`config.mk`:
```
export PLATFORM = ihp-sg13g2
export DESIGN_NAME = unit_clause_eliminator_flat
export DESIGN_NICKNAME = d
export VERILOG_FILES = /design/src/rtl/unit_clause_eliminator_if.sv /design/src/rtl/unit_clause_eliminator.sv /design/src/flat_wrapper.sv
export SDC_FILE = /design/constraint.sdc
export NUM_CORES = 1
export LEC_CHECK = 0
export BUFFER_PORTS_ARGS = -buffer_cell sg13g2_buf_4
export CAP_MARGIN = 20
export CORE_AREA = 20 20 83 86
export CTS_CLUSTER_SIZE = 4
export DETAILED_ROUTE_END_ITERATION = 6
export DIE_AREA = 0 0 103 106
export SLEW_MARGIN = 15
export SYNTH_ARGS = -nofsm -noshare
export SYNTH_HDL_FRONTEND = slang
export SYNTH_SLANG_ARGS = --single-unit
```
`constraint.sdc`:
```
create_clock -name clk -period 1.06 [get_ports clk]
set_input_delay 0.212 -clock clk [delete_from_list [all_inputs] [get_ports clk]]
set_output_delay 0.212 -clock clk [all_outputs]
set_load 0.03 [all_outputs]
```
`src/rtl/unit_clause_eliminator_if.sv`:
```
// Bus bundle for the unit-clause eliminator: load/delete enables in,
// clause register and priority-encoder status out.
interface unit_clause_eliminator_if #(
  parameter int W  = 8,
  parameter int IW = $clog2(W)
);
  logic          w_en;
  logic [W-1:0]  wd;
  logic          rw_en;
  logic [W-1:0]  unit_clause;
  logic [IW-1:0] pe_out;
  logic          pe_valid;
  logic          empty;

  modport master (
    output w_en, wd, rw_en,
    input  unit_clause, pe_out, pe_valid, empty
  );

  modport slave (
    input  w_en, wd, rw_en,
    output unit_clause, pe_out, pe_valid, empty
  );
endinterface

```
`src/rtl/unit_clause_eliminator.sv`:
```
// Unit-clause register with MSB-priority selection; each delete clears the
// highest set variable, giving one elimination per cycle.
module unit_clause_eliminator #(
  parameter int W  = 8,
  parameter int IW = $clog2(W)
) (
  input logic                     clk,
  input logic                     rst,
  unit_clause_eliminator_if.slave bus
);

  logic [W-1:0]  r_clause;
  logic [IW-1:0] w_pe;
  logic          w_valid;
  logic [W-1:0]  w_clr_mask;

  // Ascending scan so the last hit, i.e. the highest set bit, wins.
  always_comb begin
    w_pe = '0;
    for (int unsigned i = 0; i < W; i++) begin
      if (r_clause[i]) begin
        w_pe = IW'(i);
      end
    end
  end

  assign w_valid    = |r_clause;
  assign w_clr_mask = w_valid ? (W'(1) << w_pe) : '0;

  always_ff @(posedge clk) begin
    if (rst) begin
      r_clause <= '0;
    end else if (bus.w_en) begin
      r_clause <= bus.wd;
    end else if (bus.rw_en) begin
      r_clause <= r_clause & ~w_clr_mask;
    end
  end

  assign bus.unit_clause = r_clause;
  assign bus.pe_out      = w_pe;
  assign bus.pe_valid    = w_valid;
  assign bus.empty       = ~w_valid;

endmodule

```
`src/flat_wrapper.sv`:
```
// flat-port wrapper written by rule: the top's interface ports become plain ports
module unit_clause_eliminator_flat 
#(
  parameter int W  = 8,
  parameter int IW = $clog2(W)
)
  (clk, rst, bus_w_en, bus_wd, bus_rw_en, bus_unit_clause, bus_pe_out, bus_pe_valid, bus_empty);
  unit_clause_eliminator_if #(.W(W), .IW(IW)) bus_i ();
  input logic clk;
  input logic rst;
  input wire logic [$bits(bus_i.w_en)-1:0] bus_w_en;
  input wire logic [$bits(bus_i.wd)-1:0] bus_wd;
  input wire logic [$bits(bus_i.rw_en)-1:0] bus_rw_en;
  output wire logic [$bits(bus_i.unit_clause)-1:0] bus_unit_clause;
  output wire logic [$bits(bus_i.pe_out)-1:0] bus_pe_out;
  output wire logic [$bits(bus_i.pe_valid)-1:0] bus_pe_valid;
  output wire logic [$bits(bus_i.empty)-1:0] bus_empty;
  assign bus_i.w_en = bus_w_en;
  assign bus_i.wd = bus_wd;
  assign bus_i.rw_en = bus_rw_en;
  assign bus_unit_clause = bus_i.unit_clause;
  assign bus_pe_out = bus_i.pe_out;
  assign bus_pe_valid = bus_i.pe_valid;
  assign bus_empty = bus_i.empty;
  unit_clause_eliminator #(.W(W), .IW(IW)) u_core (.clk(clk), .rst(rst), .bus(bus_i));
endmodule
```
Word-level counts from Yosys, hierarchy flattened
Cells that the tools add are included.
Widths: inputs -> output; s select.
{"block": "word_totals", "register_bits": 8, "elab_cells": 17, "output_inout_bits": 13, "input_bits": 12}
{"block": "op_classes", "shifts": 1, "reduce_logical": 2, "mux": 10, "bitwise": 3}
{"operator": "$mux 8", "count": 3}
{"operator": "$mux 3", "count": 4}
{"operator": "$and 8x8->8", "count": 1}
{"operator": "$not 8->8", "count": 1}
{"operator": "$reduce_or 8->1", "count": 1}
{"operator": "$shl 1x3->8 const A", "count": 1}
{"operator": "$mux 2", "count": 2}
{"operator": "$reduce_bool 2->1", "count": 1}
{"operator": "$mux 1", "count": 1}
{"operator": "$not 1->1", "count": 1}

Longest topological paths before layout
{"block": "depth", "word_depth": 13, "mapped_depth": 4}

Least setup slack after synthesis
Ideal clock, no wire load.
{"block": "synth_path", "kind": "register to output", "from": "register u_core.r_clause[7], in the netlist u_core.bus.unit_clause[7]", "to": "output port bus_empty", "required_time_ns": 0.848, "arrival_time_ns": 1.104, "path_buffers": 1, "path_stages_with_launch": 5, "path_slack_ns": -0.256, "path_cell_list": "dfrbpq_1 -> or2_1 -> buf_4 -> nand2b_2 -> nor4_1"}
{"block": "synth_between", "elab_chain_len": 2}
{"element": "start: declaration", "line_no": "unit_clause_eliminator.sv:12", "rtl": "logic [W-1:0] r_clause;"}
{"element": "start signal: assignment", "line_no": "unit_clause_eliminator.sv:34", "rtl": "r_clause <= bus.wd;"}
{"element": "start signal: assignment", "line_no": "unit_clause_eliminator.sv:36", "rtl": "r_clause <= r_clause & ~w_clr_mask;"}
{"element": "$reduce_or 8->1", "line_no": "unit_clause_eliminator.sv:27", "rtl": "assign w_valid = |r_clause;"}
{"element": "$not 1->1", "line_no": "unit_clause_eliminator.sv:43", "rtl": "assign bus.empty = ~w_valid;"}
{"element": "end: declaration", "line_no": "flat_wrapper.sv:17", "rtl": "output wire logic [$bits(bus_i.empty)-1:0] bus_empty;"}
No other way between the ends.

Worst setup path in the final report
{"block": "layout_path", "from": "register u_core.r_clause[6], in the netlist u_core.bus.unit_clause[6]", "to": "output port bus_pe_valid"}
{"block": "layout_between", "elab_chain_len": 1}
{"element": "$reduce_or 8->1", "line_no": "unit_clause_eliminator.sv:27"}
{"element": "end: declaration", "line_no": "flat_wrapper.sv:16", "rtl": "output wire logic [$bits(bus_i.pe_valid)-1:0] bus_pe_valid;"}
No other way between the ends.

==> results_dict.tcl <==
set metrics [dict create \
    crit_chain "or2_1 -> nand2b_2 -> or4_1 -> buf_4" \
    max_slew.worst_pin.slew_ns 0.160 \
    portBuffers 24 \
    syn_inst 63 \
    yosysWarnings 1 \
    hold_start "rst" \
    antenna_found_initial 0 \
    worstPathBufferInverterCount 1 \
    num_rows 16 \
    antenna_cells 0 \
    fillers 261 \
    leakagePower_uw 0.153 \
    cap_viol_max_count 0 \
    startpoint "u_core.bus.unit_clause[6]" \
    n_tap_cell 0 \
    final_nets 117 \
    slowest_delay_ns 0.19 \
    setup_violations 0 \
    drv_slew 0 \
    ir_drop_mv 6.36 \
    status "complete, no violations" \
    ctsHoldBuffers 0 \
    ys_seq_area_share_pct 42.4 \
    max-slew-margin-rel_pct 93.6 \
    r2r_cells 4 \
    remaining_drc_errors 0 \
    r2r_start "u_core.bus.unit_clause[6]" \
    rsz0062_at_grt "yes" \
    hpwl_mm 1.88 \
    clockBufferDepth 2 \
    fin_util_pct 37.3 \
    avgSynthCellArea_um2 14.7 \
    die_x_um 103 \
    area_growth_pct 52.2 \
    fin_crit_sh_pct 99.9 \
    hp-class "in -> reg" \
    grt_pass1_vias 571 \
    drive_gt1_share_pct 31.7 \
    synth_seq_cells 8 \
    metal2_length_mm 1.22 \
    rrSetupSlack_ns 0.20 \
    start_util_pct 24.5 \
    synth_top_flop_cell "dfrbpq_1" \
    seq_area_um2 396 \
    multiInputGateArea_um2 475 \
    rr_endpoint "u_core.bus.unit_clause[0]" \
    cts_root_buf "buf_2" \
    drtIter0Drc 51 \
    crit_family "simple AND/OR/NAND/NOR gates" \
    hold_viol 0 \
    worstPathArrival_ns 0.85 \
    fin_ws_ns 0.000760 \
    end_kind "output port" \
    power_density_nw_per_um2 547 \
    clock_latency_ns 0.16 \
    grt_pass1_wl_mm 3.66 \
    skew_ns 0.00313 \
    core_um2 3770 \
    hold_end "u_core.bus.unit_clause[7]" \
    hold_depth 2 \
    io_pins 25 \
    overflow 0 \
    htreeDepth 1 \
    drtPass1Iterations 4 \
    cts.sinks 8 \
    syn-cell-area_um2 925 \
    numCtsBuffers 3 \
    avgRoutedWirePerCell_um 22.2 \
    fin_hold_ws_ns 0.196 \
    clk_pin_slew_ns 0.06 \
    slowest_stage "dfrbpq_2" \
    grt_max_degree 9 \
    max_freq_ghz 0.944 \
    dieArea_um2 10900 \
    detailedPlace.worstSlack_ns 0.160 \
    min_period_ns 1.06 \
    dr_wl_metal4_um 18 \
    largest_reg_flops 8 \
    wl_mm 2.31 \
    grt.total_usage_pct 3.17 \
    synth_cell_types 23 \
    crit_fanout 3 \
    ant_nets 0 \
    gp_congestion 0.523 \
    drv_fanout 0 \
    vias_per_cell 5.23 \
    wl_metal3_mm 1.07 \
    setup.worst_path.class "reg -> out" \
    required_ns 0.85 \
    via_count 544 \
    worstSetupStartpointType "flip-flop" \
    fp.dieH_um 106 \
    cts_tree "built" \
]
[synthesized netlist by cell type (2+ instances only)]
cell type  instances  share of area, %
a21oi_1            4               3.9
dfrbpq_1           8                42
o21ai_1            6               5.9
a22oi_1            2               2.3
nor3_1             3               2.9
or2_1              4               3.9
nand3b_1           4               5.5
nand2_1            4               3.1
nor4_1             2               2.4
nand2b_1           5               4.9
inv_1              4               2.4
nor2_1             2               1.6
buf_2              2               2.0
nor2b_1            4               3.9
[area by class of cell]
type                       instances  area share, %
timing repair buffer              34           29.9
multi-input combinational         46           33.8
inverter                           4           1.68
sequential                         8           28.1
tie                                8           4.12
clock buffer                       4           2.45
[placed cells by master (no fill, tap or decap), types with 2 or more instances in the layout]
| cell | count |
|---|---|
| a21oi_1 | 4 |
| dfrbpq_1 | 6 |
| or2_1 | 4 |
| nand2b_1 | 5 |
| tiehi | 8 |
| nor2b_1 | 4 |
| inv_1 | 3 |
| buf_1 | 11 |
| nand3b_1 | 4 |
| nand2_1 | 4 |
| buf_4 | 24 |
| o21ai_1 | 6 |
| dfrbpq_2 | 2 |
| a22oi_1 | 2 |
| nor3_1 | 3 |
| nor2_1 | 2 |
| buf_2 | 3 |
| nor4_2 | 2 |
[per-stage QoR]
step | instances | instance area, µm² | setup TNS, ns | power [µW]
after floorplan | 70 | 991 | -0.0299 | 549
after global placement | 96 | 1340 | 0 | 634
after detailed placement | 96 | 1340 | 0 | 635
after CTS | 103 | 1400 | 0 | 772
after global routing | 104 | 1410 | -0.166 | 814
final | 104 | 1410 | 0 | 771
[report_power, final]
| group | total (µW) | switching [µW] | internal, µW |
|---|---|---|---|
| Sequential | 435 | 8.45 | 426 |
| Combinational | 198 | 102 | 96.4 |
| Clock | 138 | 71.1 | 66.6 |
| Total | 771 | 181 | 589 |
[what timing repair did]
action | in CTS | in global routing
endpoints found under the setup margin | 2 | 4
pin swaps | 0 | 2
hold endpoints to repair | 0 | 0
gates resized for setup | 0 | 1
setup buffers | 3 | 1
[cells by family (layout without fill, tap and decap cells)]
logic type	after synthesis	after routing	share of synthesized area (%)
buf+inv	8	42	6.67
compound gates	14	14	15.1
flops	8	8	42.4
simple gates	32	32	35.1
other cells	1	8	0.784
[worst reg2reg max path, delay by kind of cell, from the launching register on]
| family | cells | stage delay (ns) |
|---|---|---|
| compound gates | 1 | 0.11 |
| simple gates | 2 | 0.31 |
| flops | 1 | 0.19 |
| buf+inv | 1 | 0.13 |
[routing by layer]
metal	part of all wire [%]	global-route usage [%]
Metal4	0.78	0
Metal3	46	5.10
Metal2	53	8.00
Metal5	0	0
[worst max path at each step]
stage	to	slack [ns]	cells past startpoint
finish	bus_pe_valid	0.0008	4
global route	bus_pe_valid	-0.05	4
CTS	bus_pe_valid	0.006	4
detailed placement	bus_pe_valid	0.16	4
global placement	bus_pe_valid	0.17	4
floorplan	bus_pe_valid	-0.02	4
(Power assumes the default switching activity.)
